<file path="src/rtl/sar_pkg.sv">
// -----------------------------------------------------------------------------
// sar_pkg
// Shared types and helpers for the successive-approximation search controller.
//   - sar_state_t : FSM state encoding (IDLE, TEST, DONE)
//   - FLAG_E/G/L  : bit positions of the comparator flags in the {e,g,l} vector
//   - one_hot3()  : flag-consistency check, used when SAR_FLAG_CHECK_EN is set
// -----------------------------------------------------------------------------
package sar_pkg;

   typedef enum logic [1:0] {
      IDLE = 2'd0,
      TEST = 2'd1,
      DONE = 2'd2
   } sar_state_t;

   // Flag vector is packed as {e, g, l}
   localparam int FLAG_E = 2;
   localparam int FLAG_G = 1;
   localparam int FLAG_L = 0;
   localparam int FLAG_W = 3;

   // True when exactly one of the three comparator flags is asserted
   function automatic logic one_hot3(input logic [FLAG_W-1:0] flags);
      logic r_ok;
      case (flags)
         3'b001, 3'b010, 3'b100: r_ok = 1'b1;
         default:                r_ok = 1'b0;
      endcase
      return r_ok;
   endfunction

endpackage

</file>
<file path="src/rtl/sar_step.sv">
// -----------------------------------------------------------------------------
// sar_step
// Combinational single-bit resolution step of the SAR search.
// Ports:
//   trial      in  current trial word driven to the comparator
//   k          in  index of the bit currently under test
//   flags      in  comparator flags {e,g,l}
//   next_trial out trial word after resolving bit k (and setting bit k-1)
//   last_bit   out k is the LSB
//   finish     out search completes this cycle (exact hit or LSB resolved)
// Priority e > g > l; no flag asserted behaves as l.
// -----------------------------------------------------------------------------
module sar_step
   import sar_pkg::*;
#(
   parameter int WIDTH = 8,
   parameter int KW    = $clog2(WIDTH)
) (
   input  logic [WIDTH-1:0]  trial,
   input  logic [KW-1:0]     k,
   input  logic [FLAG_W-1:0] flags,
   output logic [WIDTH-1:0]  next_trial,
   output logic              last_bit,
   output logic              finish
);

   logic w_e;
   logic w_g;
   logic w_unused_l;   // l only matters as "not e and not g", which is the default branch

   assign w_e        = flags[FLAG_E];
   assign w_g        = flags[FLAG_G];
   assign w_unused_l = flags[FLAG_L];
   assign last_bit   = (k == '0);
   assign finish     = w_e || last_bit;

   always_comb begin
      next_trial = trial;
      if (!w_e) begin
         // target is below trial: bit k must be 0
         if (w_g) begin
            next_trial[k] = 1'b0;
         end
         // seed the next bit down as the new guess
         if (!last_bit) begin
            next_trial[k - KW'(1)] = 1'b1;
         end
      end
   end

endmodule

</file>
<file path="src/rtl/sar_search_ctrl.sv">
// -----------------------------------------------------------------------------
// sar_search_ctrl
// Successive-approximation controller: drives a trial word to an external
// magnitude comparator and converges MSB-first on the comparator's hidden
// target using its e/g/l flags. The result is the largest value <= target.
// Ports:
//   clk     in   rising-edge clock
//   rst     in   synchronous active-high reset
//   start   in   begin a search (accepted only in IDLE)
//   e/g/l   in   comparator flags for the registered trial (same-cycle)
//   trial   out  registered trial word
//   busy    out  high while searching
//   done    out  one-cycle completion pulse
//   result  out  final value, held until the next completion
//   found   out  an exact match was seen during the search
//   err     out  inconsistent flag vector seen (sticky until next start)
// Optional feature: define SAR_FLAG_CHECK_EN to abort on non-one-hot flags and
// report it on err; otherwise err is tied low and priority e > g > l applies.
// -----------------------------------------------------------------------------
module sar_search_ctrl
   import sar_pkg::*;
#(
   parameter int WIDTH = 8
) (
   input  logic             clk,
   input  logic             rst,
   input  logic             start,
   input  logic             e,
   input  logic             g,
   input  logic             l,
   output logic [WIDTH-1:0] trial,
   output logic             busy,
   output logic             done,
   output logic [WIDTH-1:0] result,
   output logic             found,
   output logic             err
);

   localparam int KW = $clog2(WIDTH);
   localparam logic [WIDTH-1:0] MSB_ONE = {1'b1, {(WIDTH-1){1'b0}}};
   localparam logic [KW-1:0]    K_TOP   = KW'(WIDTH-1);

   sar_state_t        r_state;
   logic [WIDTH-1:0]  r_trial;
   logic [KW-1:0]     r_k;
   logic              r_busy;
   logic              r_done;
   logic [WIDTH-1:0]  r_result;
   logic              r_found;

   logic [FLAG_W-1:0] w_flags;
   logic [WIDTH-1:0]  w_next_trial;
   logic              w_last_bit;
   logic              w_finish;

   assign w_flags = {e, g, l};

   sar_step #(
      .WIDTH (WIDTH),
      .KW    (KW)
   ) u_step (
      .trial      (r_trial),
      .k          (r_k),
      .flags      (w_flags),
      .next_trial (w_next_trial),
      .last_bit   (w_last_bit),
      .finish     (w_finish)
   );

`ifdef SAR_FLAG_CHECK_EN
   logic r_err;
   logic w_flag_bad;
   assign w_flag_bad = !one_hot3(w_flags);
`else
   logic w_unused_last;
   assign w_unused_last = w_last_bit;
`endif

   always_ff @(posedge clk) begin
      if (rst) begin
         r_state  <= IDLE;
         r_trial  <= '0;
         r_k      <= K_TOP;
         r_busy   <= 1'b0;
         r_done   <= 1'b0;
         r_result <= '0;
         r_found  <= 1'b0;
`ifdef SAR_FLAG_CHECK_EN
         r_err    <= 1'b0;
`endif
      end else begin
         case (r_state)
            IDLE: begin
               r_done <= 1'b0;
               if (start) begin
                  r_state <= TEST;
                  r_busy  <= 1'b1;
                  r_trial <= MSB_ONE;
                  r_k     <= K_TOP;
                  r_found <= 1'b0;
`ifdef SAR_FLAG_CHECK_EN
                  r_err   <= 1'b0;
`endif
               end
            end

            TEST: begin
`ifdef SAR_FLAG_CHECK_EN
               if (w_flag_bad) begin
                  // untrustworthy comparator: stop with the current guess
                  r_err    <= 1'b1;
                  r_result <= r_trial;
                  r_found  <= 1'b0;
                  r_state  <= DONE;
                  r_busy   <= 1'b0;
                  r_done   <= 1'b1;
               end else
`endif
               begin
                  r_trial <= w_next_trial;
                  if (w_finish) begin
                     // next_trial equals trial on a hit and is the resolved word on the LSB
                     r_result <= w_next_trial;
                     if (w_flags[FLAG_E]) begin
                        r_found <= 1'b1;
                     end
                     r_state <= DONE;
                     r_busy  <= 1'b0;
                     r_done  <= 1'b1;
                  end else begin
                     r_k <= r_k - KW'(1);
                  end
               end
            end

            DONE: begin
               r_done  <= 1'b0;
               r_state <= IDLE;
            end

            default: begin
               r_state <= IDLE;
               r_busy  <= 1'b0;
               r_done  <= 1'b0;
            end
         endcase
      end
   end

   assign trial  = r_trial;
   assign busy   = r_busy;
   assign done   = r_done;
   assign result = r_result;
   assign found  = r_found;
`ifdef SAR_FLAG_CHECK_EN
   assign err    = r_err;
`else
   assign err    = 1'b0;
`endif

endmodule

</file>
<file path="config.mk">
export PLATFORM = asap7
export DESIGN_NAME = sar_search_ctrl
export DESIGN_NICKNAME = d
export VERILOG_FILES = /design/src/rtl/sar_pkg.sv /design/src/rtl/sar_step.sv /design/src/rtl/sar_search_ctrl.sv
export SDC_FILE = /design/constraint.sdc
export NUM_CORES = 1
export LEC_CHECK = 0
export BUFFER_PORTS_ARGS = -buffer_cell BUFx2_ASAP7_75t_R
export CAP_MARGIN = 20
export CELL_PAD_IN_SITES_DETAIL_PLACEMENT = 2
export CELL_PAD_IN_SITES_GLOBAL_PLACEMENT = 2
export CORE_MARGIN = 1
export CORE_UTILIZATION = 25
export CORNER = TC
export CTS_CLUSTER_DIAMETER = 20
export DETAILED_ROUTE_END_ITERATION = 10
export GPL_ROUTABILITY_DRIVEN = 1
export PLACE_DENSITY = 0.7
export SLEW_MARGIN = 40
export SYNTH_ARGS = -nofsm -noshare
export SYNTH_HDL_FRONTEND = slang
export SYNTH_SLANG_ARGS = --single-unit
</file>
<file path="constraint.sdc">
# times in ps, capacitances in fF
create_clock -name clk -period 420 [get_ports clk]
set_input_delay 42 -clock clk [delete_from_list [all_inputs] [get_ports clk]]
set_output_delay 42 -clock clk [all_outputs]
set_load 2 [all_outputs]
</file>
<file path="asap7_excerpts/config.mk">
# Some lines of asap7/config.mk
# The design's config.mk overrides what is set with ?=.
export DONT_USE_CELLS          = *x1p*_ASAP7* *xp*_ASAP7*
export DONT_USE_CELLS          += SDF* ICG*
export PLACE_DENSITY ?= 0.60
export MIN_ROUTING_LAYER       ?= M2
export MIN_CLK_ROUTING_LAYER   ?= M4
export MAX_ROUTING_LAYER       ?= M7
</file>
<file path="asap7_excerpts/tech.lef">
# Some lines of asap7/lef/asap7_tech_1x_201209.lef
LAYER M1
  TYPE ROUTING ;
  DIRECTION VERTICAL ;
  PITCH 0.036 ;
  WIDTH 0.018 ;
END M1
LAYER M2
  TYPE ROUTING ;
  DIRECTION HORIZONTAL ;
  WIDTH 0.018 ;
  PITCH 0.045 0.036 ;
END M2
LAYER M3
  TYPE ROUTING ;
  DIRECTION VERTICAL ;
  PITCH 0.036 ;
  WIDTH 0.018 ;
END M3
LAYER M4
  TYPE ROUTING ;
  DIRECTION HORIZONTAL ;
  PITCH 0.048 ;
  WIDTH 0.024 ;
END M4
LAYER M5
  TYPE ROUTING ;
  DIRECTION VERTICAL ;
  PITCH 0.048 ;
  WIDTH 0.024 ;
END M5
LAYER M6
  TYPE ROUTING ;
  DIRECTION HORIZONTAL ;
  PITCH 0.064 ;
  WIDTH 0.032 ;
END M6
LAYER M7
  TYPE ROUTING ;
  DIRECTION VERTICAL ;
  PITCH 0.064 ;
  WIDTH 0.032 ;
  TYPE ROUTING ;
  DIRECTION VERTICAL ;
END M7
# Some lines of asap7/lef/asap7sc7p5t_28_R_1x_220121a.lef
SITE asap7sc7p5t
  CLASS CORE ;
  SIZE 0.054 BY 0.270 ;
END asap7sc7p5t
</file>
<file path="asap7_excerpts/setRC.tcl">
# Some lines of asap7/setRC.tcl
# kohm/um and fF/um, for estimates until the routed wires are extracted.
set_layer_rc -layer M2 -resistance 4.62311E-02 -capacitance 1.84542E-01
set_layer_rc -layer M3 -resistance 3.63251E-02 -capacitance 1.53955E-01
set_layer_rc -layer M4 -resistance 2.03083E-02 -capacitance 1.89434E-01
set_layer_rc -layer M5 -resistance 1.93005E-02 -capacitance 1.71593E-01
set_layer_rc -layer M6 -resistance 1.18619E-02 -capacitance 1.76146E-01
set_layer_rc -layer M7 -resistance 1.25311E-02 -capacitance 1.47030E-01
set_wire_rc -signal -resistance 3.23151E-02 -capacitance 1.73323E-01
set_wire_rc -clock -resistance 5.13971E-02 -capacitance 1.44549E-01
</file>
<file path="asap7_excerpts/cells.lib">
/* Parts of the Liberty data used for synthesis and timing (excerpt, values as in the source). It
   holds, for a selection of cell families, the type with the most instances after synthesis (run
   1). Some cells of the worst setup path after synthesis (run 1) are included. Delay tables are
   given for some arcs of that path, cut to the rows and columns near its slews and loads. Of an
   arc's conditions, only those that set its delay on the path are kept. The other tables are
   samples, cut to their first index points. All files have the units and conditions of the first.
   Other cells, attributes and tables are omitted. */
/* asap7/lib/NLDM/asap7sc7p5t_AO_RVT_TT_nldm_211120.lib.gz */
library (asap7sc7p5t_AO_RVT_TT_nldm_211120) {
  delay_model : table_lookup;
  capacitive_load_unit (1,ff);
  leakage_power_unit : "1pW";
  time_unit : "1ps";
  voltage_unit : "1V";
  nom_temperature : 25;
  nom_voltage : 0.7;
  operating_conditions (PVT_0P7V_25C) {
    process : 1;
    temperature : 25;
    voltage : 0.7;
  }
  lu_table_template (delay_template_7x7_x1) {
    variable_1 : input_net_transition;
    variable_2 : total_output_net_capacitance;
  }
  cell (AO21x1_ASAP7_75t_R) {
    area : 0.08748;
    leakage_power () {
      value : 121.333;
    }
    pin (Y) {
      direction : output;
      function : "(A1 * A2) + (B)";
      max_capacitance : 46.08;
    }
    pin (A1) {
      direction : input;
      capacitance : 0.556025;
      rise_capacitance : 0.556025;
      fall_capacitance : 0.547479;
    }
    pin (A2) {
      direction : input;
      capacitance : 0.57002;
      rise_capacitance : 0.57002;
      fall_capacitance : 0.56961;
    }
    pin (B) {
      direction : input;
      capacitance : 0.570737;
      rise_capacitance : 0.56451;
      fall_capacitance : 0.570737;
    }
  }
  cell (AO221x1_ASAP7_75t_R) {
    area : 0.1458;
    pin (Y) {
      direction : output;
      function : "(A1 * A2) + (B1 * B2) + (C)";
      max_capacitance : 46.08;
      timing () {
        related_pin : "C";
        timing_sense : positive_unate;
        timing_type : combinational;
        when : "(A1 * !A2 * B1 * !B2)";
        cell_fall (delay_template_7x7_x1) {
          index_1 ("10, 20, 40");
          index_2 ("0.72, 1.44");
          values ( \
            "30.5744, 34.1732", \
            "33.0316, 36.6469", \
            "37.7708, 41.3825" \
          );
        }
      }
    }
    pin (A1) {
      direction : input;
      capacitance : 0.47191;
      rise_capacitance : 0.464921;
      fall_capacitance : 0.47191;
    }
    pin (A2) {
      direction : input;
      capacitance : 0.437606;
      rise_capacitance : 0.435392;
      fall_capacitance : 0.437606;
    }
    pin (B1) {
      direction : input;
      capacitance : 0.517836;
      rise_capacitance : 0.517645;
      fall_capacitance : 0.517836;
    }
    pin (B2) {
      direction : input;
      capacitance : 0.484954;
      rise_capacitance : 0.484954;
      fall_capacitance : 0.479405;
    }
    pin (C) {
      direction : input;
      capacitance : 0.481658;
      rise_capacitance : 0.475252;
      fall_capacitance : 0.481658;
    }
  }
}
/* asap7/lib/NLDM/asap7sc7p5t_INVBUF_RVT_TT_nldm_220122.lib.gz */
library (asap7sc7p5t_INVBUF_RVT_TT_nldm_211120) {
  lu_table_template (delay_template_7x7_x1) {
    variable_1 : input_net_transition;
    variable_2 : total_output_net_capacitance;
  }
  cell (BUFx2_ASAP7_75t_R) {
    area : 0.0729;
    pin (Y) {
      direction : output;
      function : "A";
      max_capacitance : 92.16;
      timing () {
        related_pin : "A";
        timing_sense : positive_unate;
        timing_type : combinational;
        cell_fall (delay_template_7x7_x1) {
          index_1 ("10, 20");
          index_2 ("5.76, 11.52");
          values ( \
            "28.4881, 38.1668", \
            "32.0155, 41.7962" \
          );
        }
      }
    }
    pin (A) {
      direction : input;
      capacitance : 0.534279;
      rise_capacitance : 0.534279;
      fall_capacitance : 0.53423;
    }
  }
  cell (INVx1_ASAP7_75t_R) {
    area : 0.04374;
    leakage_power () {
      value : 51.1588;
    }
    pin (Y) {
      direction : output;
      function : "!A";
      max_capacitance : 46.08;
    }
    pin (A) {
      direction : input;
      capacitance : 0.619928;
      rise_capacitance : 0.619928;
      fall_capacitance : 0.619647;
    }
  }
}
/* asap7/lib/NLDM/asap7sc7p5t_OA_RVT_TT_nldm_211120.lib.gz */
library (asap7sc7p5t_OA_RVT_TT_nldm_211120) {
  cell (OA21x2_ASAP7_75t_R) {
    area : 0.10206;
    leakage_power () {
      value : 177.822;
    }
    pin (Y) {
      direction : output;
      function : "(A1 * B) + (A2 * B)";
      max_capacitance : 92.16;
    }
    pin (A1) {
      direction : input;
      capacitance : 0.554684;
      rise_capacitance : 0.547145;
      fall_capacitance : 0.554684;
    }
    pin (A2) {
      direction : input;
      capacitance : 0.584891;
      rise_capacitance : 0.583924;
      fall_capacitance : 0.584891;
    }
    pin (B) {
      direction : input;
      capacitance : 0.572654;
      rise_capacitance : 0.572654;
      fall_capacitance : 0.565111;
    }
  }
}
/* asap7/lib/NLDM/asap7sc7p5t_SEQ_RVT_TT_nldm_220123.lib */
library (asap7sc7p5t_SEQ_RVT_TT_nldm_220123) {
  lu_table_template (delay_template_7x7) {
    variable_1 : input_net_transition;
    variable_2 : total_output_net_capacitance;
  }
  power_lut_template (passive_power_template_7x1) {
    variable_1 : input_transition_time;
  }
  cell (DFFHQNx1_ASAP7_75t_R) {
    area : 0.2916;
    leakage_power () {
      value : 229.737;
    }
    pin (QN) {
      direction : output;
      function : "IQN";
      max_capacitance : 46.08;
      timing () {
        related_pin : "CLK";
        timing_sense : non_unate;
        timing_type : rising_edge;
        cell_fall (delay_template_7x7) {
          index_1 ("5, 10, 20");
          index_2 ("2.88, 5.76");
          values ( \
            "58.9449, 71.3712", \
            "60.6831, 73.1098", \
            "63.9543, 76.3841" \
          );
        }
      }
    }
    pin (CLK) {
      direction : input;
      capacitance : 0.474736;
      rise_capacitance : 0.474467;
      fall_capacitance : 0.474736;
      internal_power () {
        when : "(!D * !QN)";
        fall_power (passive_power_template_7x1) {
          index_1 ("5, 10, 20");
          values ( \
            "0.573837, 0.570405, 0.564506" \
          );
        }
      }
    }
    pin (D) {
      direction : input;
      capacitance : 0.558822;
      rise_capacitance : 0.558822;
      fall_capacitance : 0.555706;
    }
    ff (IQN,IQNN) {
      clocked_on : "CLK";
      next_state : "!D";
    }
  }
}
/* asap7/lib/NLDM/asap7sc7p5t_SIMPLE_RVT_TT_nldm_211120.lib.gz */
library (asap7sc7p5t_SIMPLE_RVT_TT_nldm_211120) {
  lu_table_template (delay_template_7x7_x1) {
    variable_1 : input_net_transition;
    variable_2 : total_output_net_capacitance;
  }
  cell (AND3x1_ASAP7_75t_R) {
    area : 0.08748;
    leakage_power () {
      value : 100.76;
    }
    pin (Y) {
      direction : output;
      function : "(A * B * C)";
      max_capacitance : 46.08;
    }
    pin (A) {
      direction : input;
      capacitance : 0.589755;
      rise_capacitance : 0.589102;
      fall_capacitance : 0.589755;
    }
    pin (B) {
      direction : input;
      capacitance : 0.553015;
      rise_capacitance : 0.553015;
      fall_capacitance : 0.541101;
    }
    pin (C) {
      direction : input;
      capacitance : 0.55229;
      rise_capacitance : 0.55229;
      fall_capacitance : 0.539277;
    }
  }
  cell (OR3x1_ASAP7_75t_R) {
    area : 0.08748;
    pin (Y) {
      direction : output;
      function : "(A) + (B) + (C)";
      max_capacitance : 46.08;
      timing () {
        related_pin : "B";
        timing_sense : positive_unate;
        timing_type : combinational;
        cell_fall (delay_template_7x7_x1) {
          index_1 ("40, 80");
          index_2 ("0.72, 1.44, 2.88");
          values ( \
            "35.4464, 39.0772, 45.0603", \
            "42.1911, 46.0072, 52.2006" \
          );
        }
      }
    }
    pin (A) {
      direction : input;
      capacitance : 0.591509;
      rise_capacitance : 0.591509;
      fall_capacitance : 0.589412;
    }
    pin (B) {
      direction : input;
      capacitance : 0.553062;
      rise_capacitance : 0.541743;
      fall_capacitance : 0.553062;
    }
    pin (C) {
      direction : input;
      capacitance : 0.553348;
      rise_capacitance : 0.540973;
      fall_capacitance : 0.553348;
    }
  }
}
</file>
* The excerpt's cells in the synthesized netlist (run 1)
Instances and area:
- INVx1 | number 25, area 1.094 µm²
- DFFHQNx1 | number 24, area 6.998 µm²
- AO21x1 | number 8, area 0.700 µm²
- OA21x2 | number 7, area 0.714 µm²
- AND3x1 | number 6, area 0.525 µm²
- AO221x1 | number 4, area 0.583 µm²
- OR3x1 | number 4, area 0.350 µm²
- BUFx2 | number 3, area 0.219 µm²
- types not in the excerpt (27) | number 63, area 7.582 µm²
- total | number 144, area 18.764 µm²

* Worst setup path after synthesis (run 1), arc by arc
No wires, ideal clock.
Launch: path type reg2reg, clock arrival at the launching flip-flop 0.0 ps
Arcs:
- DFFHQNx1 | timing arc CLK -> QN, transitions rise -> fall, input slew 0.0 ps, fanout 6, load 5.53 fF, arc delay 68.6 ps, arrival at the output 68.6 ps
- OR3x1 | timing arc B -> Y, transitions fall -> fall, input slew 51.6 ps, fanout 1, load 0.53 fF, arc delay 36.5 ps, arrival at the output 105.1 ps
- BUFx2 | timing arc A -> Y, transitions fall -> fall, input slew 11.6 ps, fanout 9, load 8.71 fF, arc delay 34.0 ps, arrival at the output 139.1 ps
- AO221x1 | timing arc C -> Y, transitions fall -> fall, input slew 33.3 ps, fanout 1, load 1.25 fF, arc delay 38.8 ps, arrival at the output 177.9 ps
- OAI21x1 | timing arc B -> Y, transitions fall -> rise, input slew 16.1 ps, fanout 1, load 0.56 fF, arc delay 8.7 ps, arrival at the output 186.6 ps
End of the path: arrival time 186.6 ps, data required time 398.6 ps, path slack 212.0 ps

==> results.json, run 1 <==
{
  "status": "finished clean",
  "setup_tns_ps": 0,
  "dr_wl_m4_um": 19,
  "worstRegToRegCells": 4,
  "tightest_slew_ps": 114,
  "vias": 1286,
  "synthArstFlopShare": 0,
  "cts_tree": "done",
  "fin_total_pwr_uw": 119,
  "path_max_fanout": 12,
  "ff_latch_area_um2": 7.00,
  "timing.fmax_mhz": 3580,
  "crit_family": "flip-flops",
  "drc": 0,
  "synthCells": 144,
  "wl_m3_um": 182,
  "crit_cells": 4,
  "yosysUniqueCellTypes": 35,
  "fin_nets": 168,
  "overflow": 0,
  "diodes": 0,
  "rows": 31,
  "crit_buf_inv": 1,
  "synth_compound_area_frac": 0.282,
  "crit_path_max_incr_delay_ps": 104,
  "grt_max_degree": 15,
  "multi_input_area_um2": 9.46,
  "root_buffer": "BUFx2",
  "start_util": 0.261,
  "drt.antenna.violating_nets": 0,
  "grt_use_total": 0.0424,
  "r2r-start": "r_state[1]$_SDFFE_PP0P_",
  "yosysTopAreaCell": "DFFHQNx1",
  "drt-m2-wl_um": 160,
  "layout-drive-gt1-share": 0.319,
  "port_buffers": 23,
  "post-route-min-period_ps": 279,
  "ys_seq_elements": 24,
  "synth_nets": 150,
  "final_hold_viol_count": 0,
  "path_clk_slew_ps": 40,
  "dpl.hpwl_um": 288,
  "ir_drop_uv": 1250,
  "cts_buffers": 3,
  "ctsResizeCount": 0,
  "synth-xor-area-share": 0.00855,
  "synth_comb_area_leader": "compound AO/OA/AOI/OAI gates",
  "hold_path_depth": 2,
  "drt-pass1-iter-count": 2,
  "synth_top_area_share": 0.373,
  "nFillCells": 389,
  "synth_area_per_cell_um2": 0.130,
  "grt_pass1_vias": 1288,
  "hold_start": "rst",
  "hold_path_class": "input pin to flop",
  "routed_wl_um": 380,
  "cp_slowest_cell": "DFFHQNx1",
  "ys_warn_count": 1,
  "synthFlopType": "DFFHQNx1",
  "ctsLongestPathBuffers": 2,
  "seq_area_frac_synth": 0.373,
  "maxSlewViolCount": 0,
  "crit_start": "r_state[1]$_SDFFE_PP0P_",
  "grt_pass1_wl_um": 612,
  "cts_sinks": 24,
  "clkLatencyLatePin_ps": 49,
  "setup-violations-final": 0,
  "crit_end": "trial[3]$_SDFFE_PP0P_",
  "synthTopCellsByArea": "DFFHQNx1 (37%), INVx1 (5.8%), AO31x2 (5.0%), AOI21x1 (4.4%), OAI22x1 (3.9%)",
  "fin_skew_ps": 4.11,
  "maxCapViolCount": 0,
  "io_pins": 26,
  "die_h_um": 10.7,
  "cp-start-kind": "flop",
  "avgRoutedWirePerCell_um": 1.71,
  "ctsHoldBuffers": 0,
  "powerDensity_nw_per_um2": 5550,
  "slew_headroom": 0.643,
  "period_share": 0.665,
  "yosys.area_share.adder": 0,
  "crit_type": "flop to flop",
  "die_x_um": 10.7,
  "worst-endpoint-required_ps": 455,
  "leakage_nw": 17.7,
  "regToRegSetupSlack_ps": 141,
  "htree_levels": 1,
  "core_um2": 71.9,
  "die_area_um2": 114,
  "syn_to_final_growth_pct": 14.2,
  "cts_post_setup_buffers_inserted": 0,
  "drt_iter0_drc": 31,
  "vias_per_cell": 5.79,
  "crit_chain": "INVx1 > OR3x1 > AO221x1 > OAI21x1",
  "end_kind": "flop",
  "synth_area_um2": 18.8,
  "grt_setup_unrepaired": "no",
  "r2r_end": "trial[3]$_SDFFE_PP0P_",
  "arrival_ps": 314,
  "place.gp.congestion": 0.512,
  "yosys.area_share.simple": 0.214
}
final cells by class:
class	count	area share
clock buffer	3	0.0102
inverter	27	0.0571
multi-input combinational	82	0.441
sequential	24	0.327
tap	62	0.0844
tie	1	0.00204
timing repair buffer	23	0.0782
synthesized netlist by cell type (3+ instances only):
library cell  count
BUFx6f            3
NOR2x1            5
OR4x1             3
BUFx2             3
OAI22x1           5
OA21x2            7
NAND2x1           6
INVx1            25
OR3x1             4
AO221x1           4
AOI21x1           7
DFFHQNx1         24
BUFx3             3
AND3x1            6
AND2x2            5
AO21x1            8
AO31x2            4
registers in the layout, summed over array words and instances (netlist names):
name / count
found: 1
r_state: 2
r_k: 3
busy: 1
trial: 8
result: 8
done: 1
metrics by stage:
stage | hold slack (ps) | cell area, µm² | worst slack (ps) | std cells | utilization
2_1_floorplan | 50.9 | 18.8 | 212 | 144 | -
3_3_place_gp | 52.1 | 21.2 | 154 | 219 | 0.295
3_5_place_dp | 53.0 | 21.2 | 147 | 219 | 0.295
4_1_cts | 17.7 | 21.4 | 142 | 222 | 0.298
5_1_grt | 18.5 | 21.4 | 132 | 222 | 0.298
6_report | 18.0 | 21.4 | 141 | 222 | 0.298
how the worst min path moves through the flow:
stage	slack, ps	endpoint
2_1_floorplan	51	trial[5]$_SDFFE_PP0P_
3_3_place_gp	52	trial[5]$_SDFFE_PP0P_
3_5_place_dp	53	trial[5]$_SDFFE_PP0P_
4_1_cts	18	result[3]$_SDFFE_PP0P_
5_1_grt	18	result[3]$_SDFFE_PP0P_
6_report	18	result[1]$_SDFFE_PP0P_
cell families (layout without fill, tap and decap cells):
logic type | count (synthesis) | in the layout
compound gates | 41 | 41
xor+xnor | 1 | 1
buf+inv | 37 | 53
flops | 24 | 24
other cells | 1 | 1
simple gates | 40 | 40
routing by layer:
metal / track usage / vias up / part of all wire
M7: 0 / - / 0
M6: 0 / 0 / 0
M5: 0.0184 / 0 / 0.045
M4: 0.0108 / 16 / 0.050
M3: 0.0878 / 49 / 0.48
M2: 0.0891 / 699 / 0.42
M1: - / 522 / -
cells in the final DEF, fill, tap and decap left out, types with 3 or more instances in the layout:
| cell | count |
|---|---|
| AND2x2 | 5 |
| AND3x1 | 6 |
| AO21x1 | 8 |
| AO221x1 | 4 |
| AO31x2 | 4 |
| AOI21x1 | 7 |
| BUFx2 | 26 |
| DFFHQNx1 | 24 |
| INVx1 | 25 |
| NAND2x1 | 6 |
| NOR2x1 | 5 |
| OA21x2 | 7 |
| OAI22x1 | 5 |
| OR3x1 | 4 |
| OR4x1 | 3 |
report_power, final:
part           internal [mW]  switching, mW  leakage [nW]
sequential            0.0700        0.00239          5.28
combinational        0.00781         0.0110          12.2
clock                0.00752         0.0201         0.205
(Power assumes the default switching activity.)
==> inputs of run 2 (changes only) <==
--- a/config.mk
+++ b/config.mk
@@ -5,6 +5,7 @@
 export SDC_FILE = /design/constraint.sdc
 export NUM_CORES = 1
 export LEC_CHECK = 0
+export ABC_AREA = 1
 export BUFFER_PORTS_ARGS = -buffer_cell BUFx2_ASAP7_75t_R
 export CAP_MARGIN = 20
 export CELL_PAD_IN_SITES_DETAIL_PLACEMENT = 2
==> constraint.sdc (replaced) <==
# times in ps, capacitances in fF
create_clock -name clk -period 270 [get_ports clk]
set_input_delay 27 -clock clk [delete_from_list [all_inputs] [get_ports clk]]
set_output_delay 27 -clock clk [all_outputs]
set_load 2 [all_outputs]
==> results.json, run 2 <==
{
  "yosys-top-cells-count": "INVx1 (26), DFFHQNx1 (24), AOI21x1 (21)",
  "ctsResizeCount": 0,
  "synth_area_um2": 19.6,
  "period_share": 0.835,
  "place.gp.congestion": 0.524,
  "rows": 32,
  "crit_family": "buffers and inverters",
  "synth_area_per_cell_um2": 0.126,
  "leakage_nw": 19.9,
  "start_util": 0.257,
  "setup_tns_ps": 0,
  "crit_start": "r_state[0]$_SDFFE_PP0P_",
  "layout-drive-gt1-share": 0.308,
  "final_common_cell": "BUFx2",
  "grt_use_total": 0.0411,
  "ctsLongestPathBuffers": 2,
  "cts_buffers": 3,
  "tightest_slew_ps": 92.8,
  "crit_type": "flop to flop",
  "die_h_um": 10.8,
  "slew_headroom": 0.710,
  "arrival_ps": 261,
  "synthFlopType": "DFFHQNx1",
  "avgRoutedWirePerCell_um": 1.50,
  "synth_top_area_share": 0.358,
  "crit_top_cell": "INVx1",
  "io_pins": 26,
  "path_clk_slew_ps": 41,
  "synthTopCellsByArea": "DFFHQNx1 (36%), AOI21x1 (13%), OAI21x1 (11%), NAND3x1 (7.4%), INVx1 (5.8%)",
  "worstRegToRegCells": 4,
  "yosysUniqueCellTypes": 23,
  "p_sw_frac": 0.314,
  "root_buffer": "BUFx2",
  "seq_area_frac_synth": 0.358,
  "ir_drop_uv": 1730,
  "diodes": 0,
  "cp_slowest_cell": "DFFHQNx1",
  "hold_path_class": "input pin to flop",
  "fin_skew_ps": 3.41,
  "regToRegSetupSlack_ps": 44,
  "status": "finished clean",
  "pwr-share-clk": 0.237,
  "ys_seq_elements": 24,
  "r2r_end": "trial[6]$_SDFFE_PP0P_",
  "crit_end": "trial[6]$_SDFFE_PP0P_",
  "port_buffers": 23,
  "die_x_um": 10.8,
  "cts_post_setup_buffers_inserted": 0,
  "final_cell_mix": "BUFx2 (27), INVx1 (26), DFFHQNx1 (24)",
  "p_int_uw": 147,
  "post-route-min-period_ps": 226,
  "clkLatencyLatePin_ps": 50,
  "grt_pass1_wl_um": 628,
  "routed_wl_um": 370,
  "multi_input_area_um2": 10.2,
  "drc": 0,
  "vias": 1298,
  "ff_latch_area_um2": 7.00,
  "drt_iter0_drc": 11,
  "drt.antenna.violating_nets": 0,
  "path_max_fanout": 7,
  "grt_max_degree": 16,
  "p_switching_uw": 67.5,
  "powerDensity_nw_per_um2": 9230,
  "yosysTopAreaCell": "DFFHQNx1",
  "crit_path_max_incr_delay_ps": 71,
  "nFillCells": 450,
  "vias_per_cell": 5.28,
  "crit_chain": "INVx1 > AND3x1 > INVx1 > OAI21x1",
  "core_um2": 76.0,
  "synthMostInstantiatedCell": "INVx1",
  "cts_sinks": 24,
  "crit_cells": 4,
  "cts_tree": "done",
  "grt_setup_unrepaired": "no",
  "preCtsSetupSlack_ps": 48.9,
  "timing.fmax_mhz": 4430,
  "cp-start-kind": "flop",
  "die_area_um2": 118,
  "crit_buf_inv": 2,
  "fin_nets": 189,
  "ys_warn_count": 1,
  "synth_nets": 161,
  "overflow": 0,
  "dpl.hpwl_um": 294,
  "maxCapViolCount": 0,
  "end_kind": "flop",
  "setup-violations-final": 0,
  "utilization": 0.306,
  "synthArstFlopShare": 0,
  "htree_levels": 1,
  "drt-pass1-iter-count": 3,
  "synthCells": 155,
  "r2r-start": "r_state[0]$_SDFFE_PP0P_",
  "maxSlewViolCount": 0,
  "layout_setup_ws_ps": 44.5,
  "share_comb_of_total_power": 0.228,
  "grt_pass1_vias": 1338,
  "pwr-share-seq": 0.535,
  "syn_to_final_growth_pct": 19.1,
  "final_hold_viol_count": 0,
  "worst-endpoint-required_ps": 306
}
-- run 2: power groups by stage --
stage	clock network, mW	registers [mW]	logic, mW
after floorplan	0	0.119	0.0412
after global placement	0	0.120	0.0494
after detailed placement	0	0.120	0.0496
after CTS	0.0540	0.115	0.0500
after global routing	0.0557	0.115	0.0523
final	0.0510	0.115	0.0490
-- run 2: per-layer routing --
| metal | share of wire | vias to the layer above | track usage | routed length, µm |
|---|---|---|---|---|
| M1 | - | 545 | - | - |
| M7 | 0 | - | 0 | 0 |
| M3 | 0.50 | 36 | 0.0846 | 184 |
| M6 | 0 | 0 | 0 | 0 |
| M4 | 0.049 | 18 | 0.0150 | 18 |
| M2 | 0.44 | 699 | 0.0907 | 161 |
| M5 | 0.019 | 0 | 0.00868 | 7 |
-- run 2: worst reg2reg max path, stage delays in order, from the launching register on --
cell	delay, ps
DFFHQNx1	71
INVx1	34
AND3x1	39
INVx1	42
OAI21x1	25
-- run 2: cell type report --
cell class / instances / area share
Clock buffer: 4 / 0.0144
Inverter: 30 / 0.0613
Multi-Input combinational cell: 92 / 0.438
Sequential cell: 24 / 0.300
Tap cell: 64 / 0.0801
Tie cell: 1 / 0.00188
Timing Repair Buffer: 31 / 0.104
-- run 2: kinds of logic (layout without fill, tap and decap cells) --
family | after synthesis | in the layout | share of synthesized area
buf+inv | 38 | 65 | 0.118
compound gates | 46 | 46 | 0.268
flops | 24 | 24 | 0.358
simple gates | 46 | 46 | 0.253
other cells | 1 | 1 | 0.00224
-- run 2: how the worst min path moves through the flow --
| stage | startpoint | endpoint | slack [ps] | cells after the start |
|---|---|---|---|---|
| 6_report | e | found$_SDFFE_PP0P_ | 14 | 3 |
| 5_1_grt | e | found$_SDFFE_PP0P_ | 11 | 3 |
| 4_1_cts | e | found$_SDFFE_PP0P_ | 13 | 3 |
| 3_5_place_dp | rst | busy$_SDFFE_PP0P_ | 62 | 2 |
| 3_3_place_gp | rst | busy$_SDFFE_PP0P_ | 64 | 2 |
| 2_1_floorplan | e | found$_SDFFE_PP0P_ | 46 | 2 |
-- run 2: through the flow --
stage | power (mW) | instance area [µm²] | cells | hold slack (ps)
after floorplan | 0.160 | 19.6 | 155 | 46.3
after global placement | 0.169 | 22.9 | 241 | 63.6
after detailed placement | 0.170 | 22.9 | 241 | 62.3
after CTS | 0.219 | 23.3 | 246 | 12.7
after global routing | 0.223 | 23.3 | 246 | 11.0
final | 0.215 | 23.3 | 246 | 13.9
-- run 2: timing repair --
action                                  in CTS  in global routing
hold endpoints to repair                     1                  0
hold buffers                                 1                  0
endpoints found under the setup margin       0                  0
==> inputs of run 3 (changes only) <==
==> constraint.sdc (replaced) <==
# times in ps, capacitances in fF
create_clock -name clk -period 210 [get_ports clk]
set_input_delay 21 -clock clk [delete_from_list [all_inputs] [get_ports clk]]
set_output_delay 21 -clock clk [all_outputs]
set_load 2 [all_outputs]
==> results.json, run 3 (same netlist as run 2, synthesis figures left out) <==
{
  "tightest_slew_ps": 54.0,
  "final_common_cell": "BUFx2",
  "powerDensity_nw_per_um2": 11600,
  "path_clk_slew_ps": 41,
  "routed_wl_um": 405,
  "fin_nets": 201,
  "rows": 32,
  "hold_path_class": "input pin to flop",
  "path_max_fanout": 8,
  "diodes": 0,
  "ff_latch_area_um2": 7.00,
  "grt_use_total": 0.0434,
  "htree_levels": 1,
  "p_sw_frac": 0.316,
  "drt-m2-wl_um": 169,
  "nFillCells": 442,
  "clkLatencyLatePin_ps": 50,
  "crit_chain": "BUFx3 > NAND3x2 > AOI21x1 > BUFx6f > OAI21x1 > AOI21x1",
  "core_um2": 76.0,
  "wl_m3_um": 203,
  "layout-drive-gt1-share": 0.366,
  "place.gp.congestion": 0.521,
  "final_cell_mix": "BUFx2 (26), INVx1 (25), DFFHQNx1 (24)",
  "pwr-share-seq": 0.512,
  "crit_family": "flip-flops",
  "vias": 1393,
  "grt_pass1_wl_um": 663,
  "worst-endpoint-required_ps": 248,
  "port_buffers": 23,
  "ctsLongestPathBuffers": 2,
  "period_share": 0.992,
  "post-route-min-period_ps": 208,
  "io_pins": 26,
  "final_hold_viol_count": 0,
  "drt_iter0_drc": 12,
  "drt.antenna.violating_nets": 0,
  "die_x_um": 10.8,
  "crit_buf_inv": 2,
  "cts_buffers": 3,
  "die_h_um": 10.8,
  "crit_top_cell": "AOI21x1",
  "p_int_uw": 196,
  "pwr-share-clk": 0.233,
  "instances_no_fill": 258,
  "setup_tns_ps": 0,
  "grt_setup_unrepaired": "yes",
  "syn_to_final_growth_pct": 25.8,
  "die_area_um2": 118,
  "status": "finished clean",
  "drt-pass1-iter-count": 2,
  "avgRoutedWirePerCell_um": 1.57,
  "dr_wl_m4_um": 22,
  "p_switching_uw": 90.5,
  "dpl.hpwl_um": 306,
  "cts_sinks": 24,
  "crit_type": "flop to flop",
  "slew_headroom": 0.831,
  "share_comb_of_total_power": 0.254,
  "vias_per_cell": 5.40,
  "maxSlewViolCount": 0,
  "end_kind": "flop",
  "timing.fmax_mhz": 4800,
  "dpl-instance-area_um2": 23.6,
  "cp-start-kind": "flop",
  "regToRegSetupSlack_ps": 2,
  "start_util": 0.257,
  "overflow": 0,
  "leakage_nw": 22.4,
  "maxCapViolCount": 0,
  "ir_drop_uv": 2640,
  "root_buffer": "BUFx2",
  "cts_tree": "done",
  "grt_max_degree": 14,
  "cp_slowest_cell": "DFFHQNx1",
  "fin_area_um2": 24.6,
  "arrival_ps": 247,
  "ctsHoldBuffers": 0,
  "placedCellCount": 249,
  "grt_pass1_vias": 1401,
  "fin_skew_ps": 3.03,
  "crit_path_max_incr_delay_ps": 78,
  "multi_input_area_um2": 10.3,
  "setup-violations-final": 0,
  "drc": 0
}
-- run 3: power by group through the flow --
| stage | registers, mW | clock network, mW | logic (mW) |
|---|---|---|---|
| after global routing | 0.147 | 0.0711 | 0.0772 |
| final | 0.147 | 0.0667 | 0.0728 |
| after global placement | 0.153 | 0 | 0.0697 |
| after CTS | 0.147 | 0.0687 | 0.0725 |
| after detailed placement | 0.153 | 0 | 0.0699 |
| after floorplan | 0.153 | 0 | 0.0530 |
-- run 3: area by class of cell --
type,instances,area share
tie,1,0.00178
multi-input combinational,92,0.419
tap,64,0.0758
timing repair buffer,43,0.146
sequential,24,0.284
inverter,30,0.0586
clock buffer,4,0.0136
-- run 3: metrics by stage --
stage                     hold slack, ps  utilization  setup slack, ps  total power, mW
after floorplan                     40.3            -            -10.3            0.206
after global placement              63.7        0.311            0.300            0.223
after detailed placement            64.8        0.311            -3.38            0.223
after CTS                           3.45        0.319            0.438            0.288
after global routing                3.61        0.324            -7.52            0.295
final                               3.11        0.324             1.76            0.286
-- run 3: worst register-to-register path, stage by stage (launching register included) --
cell	delay, ps
DFFHQNx1	78
BUFx3	30
NAND3x2	12
AOI21x1	20
BUFx6f	27
OAI21x1	15
AOI21x1	15
-- run 3: worst paths after layout --
path,from,endpoint,cells after the start
worst max-delay path,r_k[0]$_SDFFE_PP1P_,result[1]$_SDFFE_PP0P_,6
worst min-delay path,rst,busy$_SDFFE_PP0P_,3
worst max register to register,r_k[0]$_SDFFE_PP1P_,result[1]$_SDFFE_PP0P_,6
worst min register to register,trial[0]$_SDFFE_PP0P_,trial[0]$_SDFFE_PP0P_,2
-- run 3: timing repair --
item	4_1_cts	5_1_grt
pin swaps	3	8
setup buffers	1	3
cloned	1	0
hold endpoints to repair	0	0
gates resized for setup	2	2
endpoints found under the setup margin	13	14
-- run 3: routing by layer --
metal,global-route usage,share of wire
M3,0.0910,0.50
M4,0.0144,0.054
M6,0,0
M7,0,0
M5,0.0104,0.025
M2,0.0941,0.42
